$ cat src/rtl/ram_parity_scrubber.sv
// Background integrity sweeper for a parity-extended RAM read port: walks an address range,
// checks even parity and the address echo of every word, and queues failing addresses.
module ram_parity_scrubber #(
  parameter int unsigned DATA_WIDTH = 8,
  parameter int unsigned ADDR_WIDTH = 8,
  parameter int unsigned CNT_WIDTH  = 8,
  parameter int unsigned ERR_DEPTH  = 4
) (
  input  logic                  clk,
  input  logic                  reset,
  input  logic                  start,
  input  logic [ADDR_WIDTH-1:0] lo_addr,
  input  logic [ADDR_WIDTH-1:0] hi_addr,
  output logic [ADDR_WIDTH-1:0] ram_addr,
  output logic                  ram_we,
  output logic [DATA_WIDTH-1:0] ram_data_in,
  input  logic [DATA_WIDTH:0]   ram_data_out,
  input  logic [ADDR_WIDTH-1:0] ram_addr_out,
  output logic                  busy,
  output logic                  done,
  output logic [CNT_WIDTH-1:0]  err_count,
  output logic                  err_valid,
  output logic [ADDR_WIDTH-1:0] err_addr,
  output logic [1:0]            err_kind,
  input  logic                  err_pop,
  output logic                  err_overflow
);

  localparam int unsigned PtrW = $clog2(ERR_DEPTH);

  typedef enum logic [1:0] {StIdle, StSweep, StDrain} state_e;

  state_e                state_q, state_d;
  logic [ADDR_WIDTH-1:0] ram_addr_q, ram_addr_d;
  logic [ADDR_WIDTH-1:0] hi_q, hi_d;
  logic                  done_q, done_d;
  logic [CNT_WIDTH-1:0]  cnt_q, cnt_d;
  logic                  ovf_q, ovf_d;
  logic [PtrW:0]         wr_ptr_q, wr_ptr_d;
  logic [PtrW:0]         rd_ptr_q, rd_ptr_d;
  logic [ADDR_WIDTH-1:0] fifo_addr_q [ERR_DEPTH];
  logic [1:0]            fifo_kind_q [ERR_DEPTH];

  logic                  check_en;
  logic                  clr_stats;
  logic                  parity_err;
  logic                  addr_err;
  logic                  word_err;
  logic                  fifo_empty;
  logic                  fifo_full;
  logic                  pop;
  logic                  push;
  logic [ADDR_WIDTH-1:0] addr_inc;

  // The word on ram_data_out belongs to the address presented during the previous cycle,
  // which is still held in ram_addr_q at the checking edge.
  assign parity_err = ^ram_data_out;
  assign addr_err   = (ram_addr_out != ram_addr_q);
  assign word_err   = check_en & (parity_err | addr_err);
  assign addr_inc   = ram_addr_q + ADDR_WIDTH'(1);

  assign fifo_empty = (wr_ptr_q == rd_ptr_q);
  assign fifo_full  = (wr_ptr_q[PtrW] != rd_ptr_q[PtrW]) &&
                      (wr_ptr_q[PtrW-1:0] == rd_ptr_q[PtrW-1:0]);
  assign pop        = err_pop & ~fifo_empty;
  // A pop in the same cycle frees the slot the push needs.
  assign push       = word_err & (~fifo_full | pop);

  always_comb begin
    state_d    = state_q;
    ram_addr_d = ram_addr_q;
    hi_d       = hi_q;
    done_d     = 1'b0;
    check_en   = 1'b0;
    clr_stats  = 1'b0;
    case (state_q)
      StIdle: begin
        if (start) begin
          ram_addr_d = lo_addr;
          hi_d       = hi_addr;
          clr_stats  = 1'b1;
          state_d    = StSweep;
        end
      end
      StSweep: begin
        // Only reachable with ram_addr_q == hi_q when lo == hi: the single word is checked in
        // StDrain.
        if (ram_addr_q == hi_q) begin
          state_d = StDrain;
        end else begin
          check_en   = 1'b1;
          ram_addr_d = addr_inc;
          if (addr_inc == hi_q) begin
            state_d = StDrain;
          end
        end
      end
      StDrain: begin
        check_en = 1'b1;
        done_d   = 1'b1;
        state_d  = StIdle;
      end
      default: begin
        state_d = StIdle;
      end
    endcase
  end

  always_comb begin
    cnt_d    = cnt_q;
    ovf_d    = ovf_q;
    wr_ptr_d = wr_ptr_q;
    rd_ptr_d = rd_ptr_q;
    if (clr_stats) begin
      cnt_d = '0;
      ovf_d = 1'b0;
    end else if (word_err) begin
      if (cnt_q != {CNT_WIDTH{1'b1}}) begin
        cnt_d = cnt_q + CNT_WIDTH'(1);
      end
      if (!push) begin
        ovf_d = 1'b1;
      end
    end
    if (push) begin
      wr_ptr_d = wr_ptr_q + (PtrW + 1)'(1);
    end
    if (pop) begin
      rd_ptr_d = rd_ptr_q + (PtrW + 1)'(1);
    end
  end

  always_ff @(posedge clk) begin
    if (reset) begin
      state_q    <= StIdle;
      ram_addr_q <= '0;
      hi_q       <= '0;
      done_q     <= 1'b0;
      cnt_q      <= '0;
      ovf_q      <= 1'b0;
      wr_ptr_q   <= '0;
      rd_ptr_q   <= '0;
    end else begin
      state_q    <= state_d;
      ram_addr_q <= ram_addr_d;
      hi_q       <= hi_d;
      done_q     <= done_d;
      cnt_q      <= cnt_d;
      ovf_q      <= ovf_d;
      wr_ptr_q   <= wr_ptr_d;
      rd_ptr_q   <= rd_ptr_d;
    end
  end

  // Queue storage needs no reset; the pointers define what is valid.
  always_ff @(posedge clk) begin
    if (push) begin
      fifo_addr_q[wr_ptr_q[PtrW-1:0]] <= ram_addr_q;
      fifo_kind_q[wr_ptr_q[PtrW-1:0]] <= {addr_err, parity_err};
    end
  end

  assign ram_addr     = ram_addr_q;
  assign ram_we       = 1'b1;
  assign ram_data_in  = '0;
  assign busy         = (state_q != StIdle);
  assign done         = done_q;
  assign err_count    = cnt_q;
  assign err_valid    = ~fifo_empty;
  assign err_addr     = fifo_empty ? '0 : fifo_addr_q[rd_ptr_q[PtrW-1:0]];
  assign err_kind     = fifo_empty ? 2'b00 : fifo_kind_q[rd_ptr_q[PtrW-1:0]];
  assign err_overflow = ovf_q;

endmodule

$ cat config.mk
export PLATFORM = asap7
export DESIGN_NAME = ram_parity_scrubber
export DESIGN_NICKNAME = d
export VERILOG_FILES = /design/src/rtl/ram_parity_scrubber.sv
export SDC_FILE = /design/constraint.sdc
export NUM_CORES = 1
export LEC_CHECK = 0
export BUFFER_PORTS_ARGS = -buffer_cell BUFx2_ASAP7_75t_R
export CORE_MARGIN = 1.5
export CORE_UTILIZATION = 50
export CORNER = BC
export CTS_CLUSTER_SIZE = 8
export DETAILED_ROUTE_END_ITERATION = 10
export PLACE_DENSITY = 0.82
export SLEW_MARGIN = 20
export SYNTH_ARGS = -nofsm -noshare
export SYNTH_HDL_FRONTEND = slang
export SYNTH_SLANG_ARGS = --single-unit
export TNS_END_PERCENT = 100
$ cat constraint.sdc
# times in ps, capacitances in fF
create_clock -name clk -period 265 [get_ports clk]
set_input_delay 26.5 -clock clk [delete_from_list [all_inputs] [get_ports clk]]
set_output_delay 26.5 -clock clk [all_outputs]
set_load 0.5 [all_outputs]
# After elaboration in Yosys (flattened, before gate mapping)
# Memory sizes are Yosys's and may differ from the RTL's. A register that Yosys moved wholly into a read port is not among the register bits.
# Index checks and enable logic that the tools add are counted.
# totals
word_cells	65
regBits	34
in_bits	37
mem_bits_rw	40
memories	2
# classes
n_eq_ne	12
n_reduce_logical	11
n_mux	20
add_sub_neg	4
bitwise	8
# mem_list
name	depth	word_bits	rd	rd_clocked_by_memory_dff	wr	line	source
fifo_addr_q	4	8	1	1	1	41	logic [ADDR_WIDTH-1:0] fifo_addr_q [ERR_DEPTH];
fifo_kind_q	4	2	1	1	1	42	logic [1:0] fifo_kind_q [ERR_DEPTH];
# op_table
op	n
$mux W8	3
$add A8 B1 Y8 const B	2
$eq A8 B8 Y1	2
$mux W2	8
$pmux W8 S2	1
$reduce_xor A9 Y1	1
$ne A8 B8 Y1	1
$ne A8 B8 Y1 const B	1
$reduce_and A2 Y1	4
$add A3 B1 Y3 const B	2
$mux W1	6
$ne A2 B2 Y1 const B	2
$pmux W2 S2	1
$reduce_bool A2 Y1	2
$and A1 B1 Y1	3
$eq A3 B3 Y1	1
$ne A3 B3 Y1 const B	1
$not A1 Y1	3
$reduce_and A3 Y1	1
$eq A2 B1 Y1 const B	1
$eq A2 B2 Y1	1
$eq A2 B2 Y1 const B	1
$logic_not A2 Y1	1
$or A1 B1 Y1	2
4 further kinds	4

# Depth between registers and ports, before layout
# Gate-level depths: netlist of run 1.
# depth
depth_word	7
ltp_mapped	10
ltp_nobuf	7

# Worst setup path before layout of run 1
# OpenSTA, ideal clock, no wires.
# synth_timing
path_type	register -> register
startpoint	register ram_addr_q[1] (netlist: ram_addr[1])
endpoint	register wr_ptr_q[1]
setup_ps	15.1
stages_incl_launch_ff	11
required_time_ps	249.9
path_buffers	3
slack_ps	22.4
period_less_slack_ps	242.6
t_arrival_ps	227.6
cell_sequence	DFFHQNx1 > BUFx4f > XOR2x2 > AND4x1 > AND2x4 > AND3x1 > OR5x1 > BUFx6f > BUFx6f > AND2x2 > OA21x2
# synth_between
elab_chain_cells	5
elab_cells_between_ends	7
cone_classes	eq/ne: 2; mux: 2; bitwise: 3
# synth_rtl
item	line	source
start, declared	34	logic [ADDR_WIDTH-1:0] ram_addr_q, ram_addr_d;
start signal, assigned	145	ram_addr_q <= ram_addr_d;
$eq A8 B8 Y1	88	if (ram_addr_q == hi_q) begin
$mux W1	88	
$pmux W1 S2	76	case (state_q)
$and A1 B1 Y1 *	59	assign word_err = check_en & (parity_err | addr_err);
$and A1 B1 Y1 *	67	assign push = word_err & (~fifo_full | pop);
end signal, assigned	150	wr_ptr_q <= wr_ptr_d;
end, declared	39	logic [PtrW:0] wr_ptr_q, wr_ptr_d;
# Every way passes the cells marked *; elsewhere a longest branch is shown, timed or not.
# A chain may end at the register's enable or synchronous reset.

# Worst setup path in the final report of run 1
# layout_timing
startpoint	register ram_addr_q[7] (netlist: ram_addr[7])
endpoint	memory fifo_addr_q[3][7]
# layout_between
elab_chain_cells	7
elab_cells_between_ends	9
cone_classes	eq/ne: 2; mux: 4; bitwise: 3
# layout_rtl
item	line	source
$eq A8 B8 Y1	88	
$mux W1	88	
$pmux W1 S2	76	
$and A1 B1 Y1	59	
$and A1 B1 Y1	67	
$mux W1	157	if (push) begin
$mux W1 (not written as such)	158	fifo_addr_q[wr_ptr_q[PtrW-1:0]] <= ram_addr_q;
end, declared	41	
# Parallel ways exist; a longest one is shown, timed or not.

==> flow_metrics.py, run 1 <==
metrics = {
    "clocking": {
        "cts_made_buffers": 9,
        "cts.htree.levels": 3,
        "cts_tree": "done",
        "clock_latency_ps": 49,
        "cts.sinks": 76,
        "clock_path_buffers": 2,
        "clock-root-buffer": "BUFx4",
        "cts_setup_buffers": 0,
        "path_clk_slew_ps": 21,
    },
    "timing": {
        "fmax_mhz": 3870,
        "setup_tns_ps": 0,
        "holdWs_ps": 2.56,
        "rsz0062_at_grt": "no",
        "fin_crit_sh_pct": 97.4,
        "fin_crit_ps": 258,
        "slew_viol_final": 0,
        "tightest_slew_ps": 93.9,
        "finalHoldViolCount": 0,
        "slew_headroom_pct": 70.6,
        "setup_viol": 0,
        "fin_worst_skew_ps": 3.74,
    },
    "setup_path": {
        "crit_path_cell_trace": "XNOR2x1, AND4x1, AO21x2, AND2x4, OR5x1, BUFx3, OA21x2, AOI21x1",
        "crit_family": "simple AND/OR/NAND/NOR gates",
        "cp_max_fo": 16,
        "arrival_ps": 296,
        "startpoint_type": "register",
        "criticalPathCategory": "reg2reg",
        "cp_num_buf_inv": 1,
        "required_ps": 303,
        "crit_cells": 8,
        "end_kind": "register",
        "crit_path_max_incr_delay_ps": 56,
        "critPathSlowestCell": "DFFHQNx2",
        "r2r_cells": 8,
    },
    "power": {
        "switchingPower_uw": 616,
        "p_int_uw": 1350,
        "peakVddDrop_mv": 14.1,
        "p_leak_uw": 0.0460,
        "swShare_pct": 31.4,
        "cellPowerDensity_nw_per_um2": 27400,
        "clkPwrFrac_pct": 21.6,
        "p_seq_share_pct": 38.4,
        "combinationalPowerShare_pct": 40.0,
    },
    "yosys": {
        "avgSynthCellArea_sq_um": 0.127,
        "netlist-cell-type-count": 34,
        "yosysSeqAreaShare_pct": 35.8,
        "syn_inst": 486,
        "async_reset_ff_share_pct": 0,
        "synth_ff_type": "DFFHQNx1",
        "synth_seq_cells": 76,
        "syn_area_sq_um": 62.0,
        "yosys_warnings": 1,
    },
    "placement": {
        "gp_congestion": 0.542,
        "dp_hpwl_mm": 1.00,
        "portBuffers": 66,
        "place_area_sq_um": 68.1,
    },
    "global_routing": {
        "grt_pass1_vias": 4195,
        "grt_pass1_wl_mm": 2.09,
        "grt-ovfl-total": 0,
        "grt_max_degree": 41,
        "grt_use_total_pct": 8.11,
    },
    "routing": {
        "antenna_left": 0,
        "drc": 0,
        "first_iter_violations": 85,
        "via_count": 4497,
        "drt-vias-per-instance": 6.91,
        "wire_per_inst_um": 2.01,
        "first_pass_iters": 4,
        "drt_wl_total_mm": 1.31,
    },
    "layout": {
        "num_antenna_cells": 0,
        "fill_cells": 617,
        "area_delta_synth_final_pct": 15.6,
        "final_cell_area_sq_um": 71.6,
        "drive_gt1_share_pct": 43.3,
        "nNetsFinal": 603,
    },
    "floorplan": {
        "die_h_um": 14.1,
        "dieWidth_um": 14.1,
        "std_cell_rows": 40,
        "die_area_sq_um": 200,
        "coreArea_sq_um": 120,
        "io_pins": 76,
        "start_util_pct": 51.8,
    },
    "run_status": {
        "status": "complete, no violations",
    },
    "min_path": {
        "min_path_type": "in2reg",
        "hold_depth": 4,
    },
    "job": {
        "maxCapViolCount": 0,
    },
}
registers in the layout, indices dropped and copies added (netlist names), named ones only:
| register | flops |
|---|---|
| err_count | 8 |
| rd_ptr_q | 3 |
| state_q | 2 |
| done | 1 |
| fifo_addr_q | 32 |
| err_overflow | 1 |
| ram_addr | 8 |
| fifo_kind_q | 8 |
| hi_q | 8 |
| wr_ptr_q | 3 |
layer usage:
layer	vias up	GRT usage, %	routed length [um]
M2	2407	18.6	487
M7	-	0	0
M6	0	0	0
M5	0	2.76	50
M4	46	2.67	147
M1	1781	-	-
M3	263	15.7	623
logic make-up (layout without fill, tap and decap cells):
family / count (synthesis) / in the layout / share of synthesized area (%)
flip-flops: 76 / 76 / 35.8
other: 2 / 9 / 0.141
buffers and inverters: 89 / 167 / 9.06
XOR/XNOR: 30 / 30 / 7.93
AND/OR/NAND/NOR: 136 / 136 / 20.0
AO/OA/AOI/OAI: 153 / 153 / 27.1
cells in the mapped netlist, drive strengths merged, types with 3 or more instances:
library cell / n / area share (%)
AND3: 29 / 4.1
AO21: 25 / 3.6
AND4: 8 / 1.3
OAI21: 7 / 1.3
XOR2: 11 / 2.8
BUF: 40 / 5.6
AOI211: 4 / 1.1
OAI22: 3 / 0.71
NAND2: 44 / 6.2
AOI21: 29 / 5.5
OR4: 3 / 0.49
OA211: 34 / 6.4
INV: 49 / 3.5
NOR2: 12 / 1.8
OR3: 17 / 2.4
OA21: 49 / 8.1
OR2: 4 / 0.56
AND2: 16 / 2.4
XNOR2: 19 / 5.1
DFFHQN: 76 / 36
final cells by class:
cell class	count	area [sq um]	area share, %
multi-input combinational	319	34.1	47.6
sequential	76	22.2	31.0
timing repair buffer	102	7.80	10.9
clock buffer	13	2.35	3.28
tap	80	2.33	3.26
inverter	49	2.14	2.99
tie	9	0.394	0.550
clock inverter	3	0.321	0.448
final timing paths:
check,to,slack (ps),start
max,fifo_addr_q[3][7]$_DFFE_PP_,7,ram_addr[7]$_SDFFE_PP0P_
min,ram_addr[5]$_SDFFE_PP0P_,3,lo_addr[5]
max reg2reg,fifo_addr_q[3][7]$_DFFE_PP_,7,ram_addr[7]$_SDFFE_PP0P_
min reg2reg,fifo_kind_q[3][0]$_DFFE_PP_,35,fifo_kind_q[3][0]$_DFFE_PP_
what timing repair did:
| item | in CTS | in global routing |
|---|---|---|
| resized for setup | 0 | 1 |
| endpoints found under the hold margin | 11 | 0 |
| hold buffers | 11 | 0 |
| endpoints found under the setup margin | 0 | 9 |
stage by stage:
stage	setup WS, ps	instances	power (uW)	utilization [%]
after floorplan	22.4	493	1420	-
after global placement	11.2	624	1540	57.0
after detailed placement	7.82	624	1550	57.0
after CTS	6.43	651	1970	59.9
after global routing	0.0971	651	2020	59.9
final	6.79	651	1960	59.9
worst min-delay path, delay by kind of cell:
family | cells | cell delay [ps]
buf+inv | 1 | 11
compound gates | 2 | 13
simple gates | 1 | 13
power groups by stage:
stage               combinational, uW  sequential (uW)  clock [uW]
detailed placement                780              772           0
floorplan                         666              750           0
global placement                  770              769           0
global route                      825              760         439
CTS                               787              753         426
finish                            785              753         425
cells in the final DEF, fill, tap and decap left out, types with 8 or more instances in the layout:
cell	count
AO21x1	24
OA21x2	49
NAND2x1	44
BUFx4	9
DFFHQNx1	75
AND2x2	14
NOR2x1	11
OR3x1	17
AOI21x1	29
XOR2x2	11
OA211x2	34
XNOR2x2	12
AND4x1	8
AND3x1	29
INVx1	49
BUFx2	77
TIELOx1	8
BUFx3	25
(Power assumes the default switching activity.)
==> inputs of run 2 (changes only) <==
- RECOVER_POWER: not set -> 25
- SKIP_LAST_GASP: not set -> 1
==> run 2 against run 1 <==
Net effect: non-clock buffer count is the same; clock power is essentially flat; largest cell class unchanged; die area is the same; worst setup slack gained 0.85 ps; utilization is essentially flat; cell count is the same; clock-buffer cell count is the same; worst hold slack gained 0.081 ps; global-route usage is the same; via count shrank 0.29%.
==> flow_metrics.py, run 2 (same netlist as run 1, synthesis figures left out) <==
metrics = {
    "global_routing": {
        "busiest_layer": "M2",
        "grt_pass1_vias": 4195,
        "grt-ovfl-total": 0,
        "grt_use_total_pct": 8.11,
        "gr-usage-m2_pct": 18.6,
        "grt_pass1_wl_mm": 2.09,
        "use_m3_pct": 15.7,
        "grt_util_m4_pct": 2.67,
        "grt_max_degree": 41,
    },
    "run_status": {
        "status": "complete, no violations",
    },
    "routing": {
        "antenna_left": 0,
        "wire_per_inst_um": 2.01,
        "drt-vias-per-instance": 6.89,
        "via_count": 4484,
        "drc": 0,
        "first_pass_iters": 4,
        "first_iter_violations": 87,
        "drt_wl_total_mm": 1.31,
    },
    "floorplan": {
        "dieWidth_um": 14.1,
        "die_h_um": 14.1,
        "std_cell_rows": 40,
        "start_util_pct": 51.8,
        "die_area_sq_um": 200,
        "io_pins": 76,
        "coreArea_sq_um": 120,
    },
    "layout": {
        "multi_input_area_sq_um": 34.1,
        "area_delta_synth_final_pct": 15.6,
        "layout_commonest_cell": "BUFx2",
        "largest_register_ffs": 32,
        "layout_common_cells": "BUFx2 (78), DFFHQNx1 (75), INVx1 (49), OA21x2 (49), NAND2x1 (44)",
        "final-instance-count-excl-fill": 651,
        "fill_cells": 616,
        "num_antenna_cells": 0,
        "nNetsFinal": 603,
        "drive_gt1_share_pct": 43.3,
        "ff_latch_area_sq_um": 22.2,
    },
    "power": {
        "cellPowerDensity_nw_per_um2": 27400,
        "p_int_uw": 1350,
        "p_leak_uw": 0.0460,
        "combinationalPowerShare_pct": 40.0,
        "p_seq_share_pct": 38.4,
        "swShare_pct": 31.4,
        "peakVddDrop_mv": 14.1,
        "clkPwrFrac_pct": 21.6,
        "switchingPower_uw": 616,
    },
    "clocking": {
        "path_clk_slew_ps": 21,
        "clock-root-buffer": "BUFx4",
        "clock_path_buffers": 2,
        "cts_tree": "done",
        "cts_made_buffers": 9,
        "cts.htree.levels": 3,
        "cts_setup_buffers": 0,
        "clock_latency_ps": 48,
        "cts.sinks": 76,
    },
    "timing": {
        "rsz0062_at_grt": "no",
        "tightest_slew_ps": 93.0,
        "setup_tns_ps": 0,
        "fin_worst_skew_ps": 3.58,
        "fmax_mhz": 3890,
        "finalHoldViolCount": 0,
        "slew_headroom_pct": 70.9,
        "fin_crit_ps": 257,
        "fin_crit_sh_pct": 97.1,
        "slew_viol_final": 0,
        "setup_viol": 0,
    },
    "setup_path": {
        "cp_num_buf_inv": 1,
        "crit_path_cell_trace": "XNOR2x1, AND4x1, AO21x2, AND2x4, OR5x1, BUFx3, OA21x2, AOI21x1",
        "critPathSlowestCell": "DFFHQNx2",
        "crit_path_max_incr_delay_ps": 56,
        "rrSetupSlack_ps": 8,
        "arrival_ps": 295,
        "crit_family": "simple AND/OR/NAND/NOR gates",
        "startpoint_type": "register",
        "required_ps": 303,
        "end_kind": "register",
        "criticalPathCategory": "reg2reg",
        "cp_max_fo": 16,
    },
    "min_path": {
        "min_path_type": "in2reg",
    },
    "placement": {
        "portBuffers": 66,
        "gp_congestion": 0.542,
        "dp_hpwl_mm": 1.00,
        "dp.cells": 624,
    },
    "job": {
        "maxCapViolCount": 0,
    },
}
==> run 2: repair_timing <==
item                                    4_1_cts  5_1_grt
hold buffers                                 11        0
endpoints found under the hold margin        11        0
endpoints found under the setup margin        0        9
resized for setup                             0        1
==> run 2: final cells by class <==
type	count	share of cell area [%]
multi-input cells	319	47.6
flip-flops and latches	76	31.0
repair buffers	102	10.9
clock buffers	13	3.28
well taps	80	3.26
inverters	49	2.99
tie cells	9	0.550
clock inverters	3	0.448
==> run 2: power by group through the flow <==
| stage | clock network (uW) | logic [uW] | registers, uW |
|---|---|---|---|
| final | 425 | 785 | 753 |
| after global routing | 439 | 825 | 760 |
| after CTS | 426 | 787 | 753 |
| after detailed placement | 0 | 780 | 772 |
| after global placement | 0 | 770 | 769 |
| after floorplan | 0 | 666 | 750 |
==> run 2: tightest hold or removal path, cell delays in order <==
cell	delay (ps)
BUFx2	11
AOI21x1	8
OAI22x1	5
AND2x2	13
==> run 2: worst paths after layout <==
| path | start | endpoint | cells after the start |
|---|---|---|---|
| max | ram_addr[7]$_SDFFE_PP0P_ | fifo_addr_q[3][7]$_DFFE_PP_ | 8 |
| min reg2reg | fifo_kind_q[3][0]$_DFFE_PP_ | fifo_kind_q[3][0]$_DFFE_PP_ | 1 |
| max reg2reg | ram_addr[7]$_SDFFE_PP0P_ | fifo_addr_q[3][7]$_DFFE_PP_ | 8 |
| min | lo_addr[5] | ram_addr[5]$_SDFFE_PP0P_ | 4 |
==> run 2: metrics by stage <==
stage	util (%)	total power, uW	setup slack [ps]	instance area, sq um	hold slack (ps)
2_1_floorplan	-	1420	22.4	62.3	21.2
3_3_place_gp	57.0	1540	11.2	68.1	35.0
3_5_place_dp	57.0	1550	7.82	68.1	35.5
4_1_cts	59.9	1970	6.43	71.6	2.17
5_1_grt	59.9	2020	0.0971	71.6	1.20
6_report	59.9	1960	7.64	71.6	2.64
==> run 2: layer usage <==
metal | vias to the layer above | wire [um]
M7 | - | 0
M6 | 0 | 0
M5 | 0 | 51
M4 | 47 | 155
M3 | 284 | 620
M2 | 2372 | 479
M1 | 1781 | -
==> inputs of run 3 (changes only) <==
- clock period: 265 -> 280 ps (I/O delays scaled with it)
==> run 3 against run 2 <==
Net effect: sequential cell count unchanged; clock-buffer cell count up 1; worst setup slack better by 8.2 ps; sequential share of layout area up 0.29 points; cell count down 0.92%; utilization down 0.60 points; fmax down 2.6%; critical path type unchanged.
==> flow_metrics.py, run 3 (same netlist as run 1, synthesis figures left out) <==
metrics = {
    "clocking": {
        "cts.htree.levels": 3,
        "cts_tree": "done",
        "cts.sinks": 76,
        "cts_made_buffers": 9,
        "path_clk_slew_ps": 18,
        "clock_latency_ps": 48,
        "clock_path_buffers": 2,
        "cts_setup_buffers": 0,
        "clock-root-buffer": "BUFx4",
    },
    "timing": {
        "rsz0062_at_grt": "no",
        "slew_headroom_pct": 69.7,
        "fmax_mhz": 3790,
        "setup_viol": 0,
        "slew_viol_final": 0,
        "fin_crit_ps": 264,
        "tightest_slew_ps": 96.9,
        "fin_worst_skew_ps": 3.58,
        "fin_crit_sh_pct": 94.4,
        "finalHoldViolCount": 0,
        "setup_tns_ps": 0,
    },
    "power": {
        "cellPowerDensity_nw_per_um2": 25500,
        "p_leak_uw": 0.0449,
        "power_uw": 1810,
        "peakVddDrop_mv": 13.7,
    },
    "floorplan": {
        "die_area_sq_um": 200,
        "coreArea_sq_um": 120,
        "std_cell_rows": 40,
        "start_util_pct": 51.8,
        "io_pins": 76,
        "dieWidth_um": 14.1,
        "die_h_um": 14.1,
    },
    "setup_path": {
        "arrival_ps": 302,
        "end_kind": "register",
        "r2r_cells": 8,
        "timing.rr.end": "fifo_addr_q[1][1]$_DFFE_PP_",
        "rrSetupSlack_ps": 16,
        "startpoint_type": "register",
        "cp_max_fo": 17,
        "r2r-start": "ram_addr[0]$_SDFFE_PP0P_",
        "criticalPathCategory": "reg2reg",
        "required_ps": 318,
        "critPathLaunch": "ram_addr[0]$_SDFFE_PP0P_",
    },
    "layout": {
        "num_antenna_cells": 0,
        "nNetsFinal": 597,
        "multi_input_area_sq_um": 34.0,
        "area_delta_synth_final_pct": 14.4,
        "largest_register_ffs": 32,
        "layout_common_cells": "BUFx2 (82), DFFHQNx1 (76), INVx1 (49), OA21x2 (49), NAND2x1 (44)",
        "layout_commonest_cell": "BUFx2",
        "drive_gt1_share_pct": 42.3,
        "fin_util_pct": 59.3,
        "fill_cells": 603,
        "ff_latch_area_sq_um": 22.2,
    },
    "routing": {
        "first_iter_violations": 139,
        "via_count": 4558,
        "drt-vias-per-instance": 7.07,
        "drc": 0,
        "drt_wl_total_mm": 1.33,
        "wire_per_inst_um": 2.06,
        "antenna_left": 0,
        "first_pass_iters": 6,
    },
    "run_status": {
        "status": "complete, no violations",
    },
    "placement": {
        "portBuffers": 66,
        "dp_hpwl_mm": 1.01,
        "gp_congestion": 0.549,
    },
    "global_routing": {
        "grt_pass1_vias": 4302,
        "grt_max_degree": 32,
        "grt_use_total_pct": 8.20,
        "grt-ovfl-total": 0,
        "grt_pass1_wl_mm": 2.11,
    },
    "min_path": {
        "hold_depth": 3,
        "min_path_type": "in2reg",
        "hp-start": "lo_addr[0]",
        "holdPathEnd": "ram_addr[0]$_SDFFE_PP0P_",
    },
    "job": {
        "maxCapViolCount": 0,
    },
}
-- run 3: cell types whose count changed in the layout (fill, tap and decap cells not counted), sizes merged --
cell,previous run,this run
BUF,115,110
INV,52,50
CKINVDC,0,1
-- run 3: worst max path at each step --
stage | to
floorplan | wr_ptr_q[1]$_SDFFE_PP0P_
global placement | fifo_addr_q[2][2]$_DFFE_PP_
detailed placement | fifo_addr_q[2][4]$_DFFE_PP_
CTS | fifo_addr_q[3][5]$_DFFE_PP_
global route | fifo_addr_q[3][7]$_DFFE_PP_
finish | fifo_addr_q[1][1]$_DFFE_PP_
-- run 3: cell type report --
class / instances / share of cell area [%]
Clock inverter: 2 / 0.555
Clock buffer: 14 / 3.07
Inverter: 49 / 3.02
Multi-Input combinational cell: 319 / 48.0
Timing Repair Buffer: 96 / 10.2
Tap cell: 80 / 3.29
Sequential cell: 76 / 31.3
Tie cell: 9 / 0.555
-- run 3: critical path: stages, from the launching register on --
cell and delay, ps:
DFFHQNx1 54, XNOR2x2 29, AND4x1 13, AO21x1 22, AND2x2 24, OR5x1 46
BUFx3 30, OA21x2 23, AOI21x1 9
-- run 3: report_power, final --
group,switching (uW),internal [uW]
clock,154,210
combinational,322,407
sequential,93.3,621
total,569,1240
-- run 3: what timing repair did --
| action | CTS | global route |
|---|---|---|
| endpoints found under the setup margin | 0 | 0 |
| endpoints found under the hold margin | 10 | 2 |
| resized for setup | 0 | 0 |
| hold buffers | 9 | 1 |
-- run 3: metal layers --
layer  wire [um]  track usage, %  vias up
M7             0               0        -
M6             0               0        0
M5            50            2.37        0
M4           158            3.47       61
M3           650            16.8      298
M2           470            17.3     2432
M1             -               -     1767
-- run 3: metrics by stage --
stage               std cells  cell area, sq um  setup WS, ps  hold WS, ps
floorplan                 493              62.3          37.4         22.7
global placement          619              67.7          22.5         34.8
detailed placement        619              67.7          21.4         35.5
CTS                       644              71.0          26.2        0.547
global route              645              70.9          8.07         3.38
finish                    645              70.9          15.8         4.99
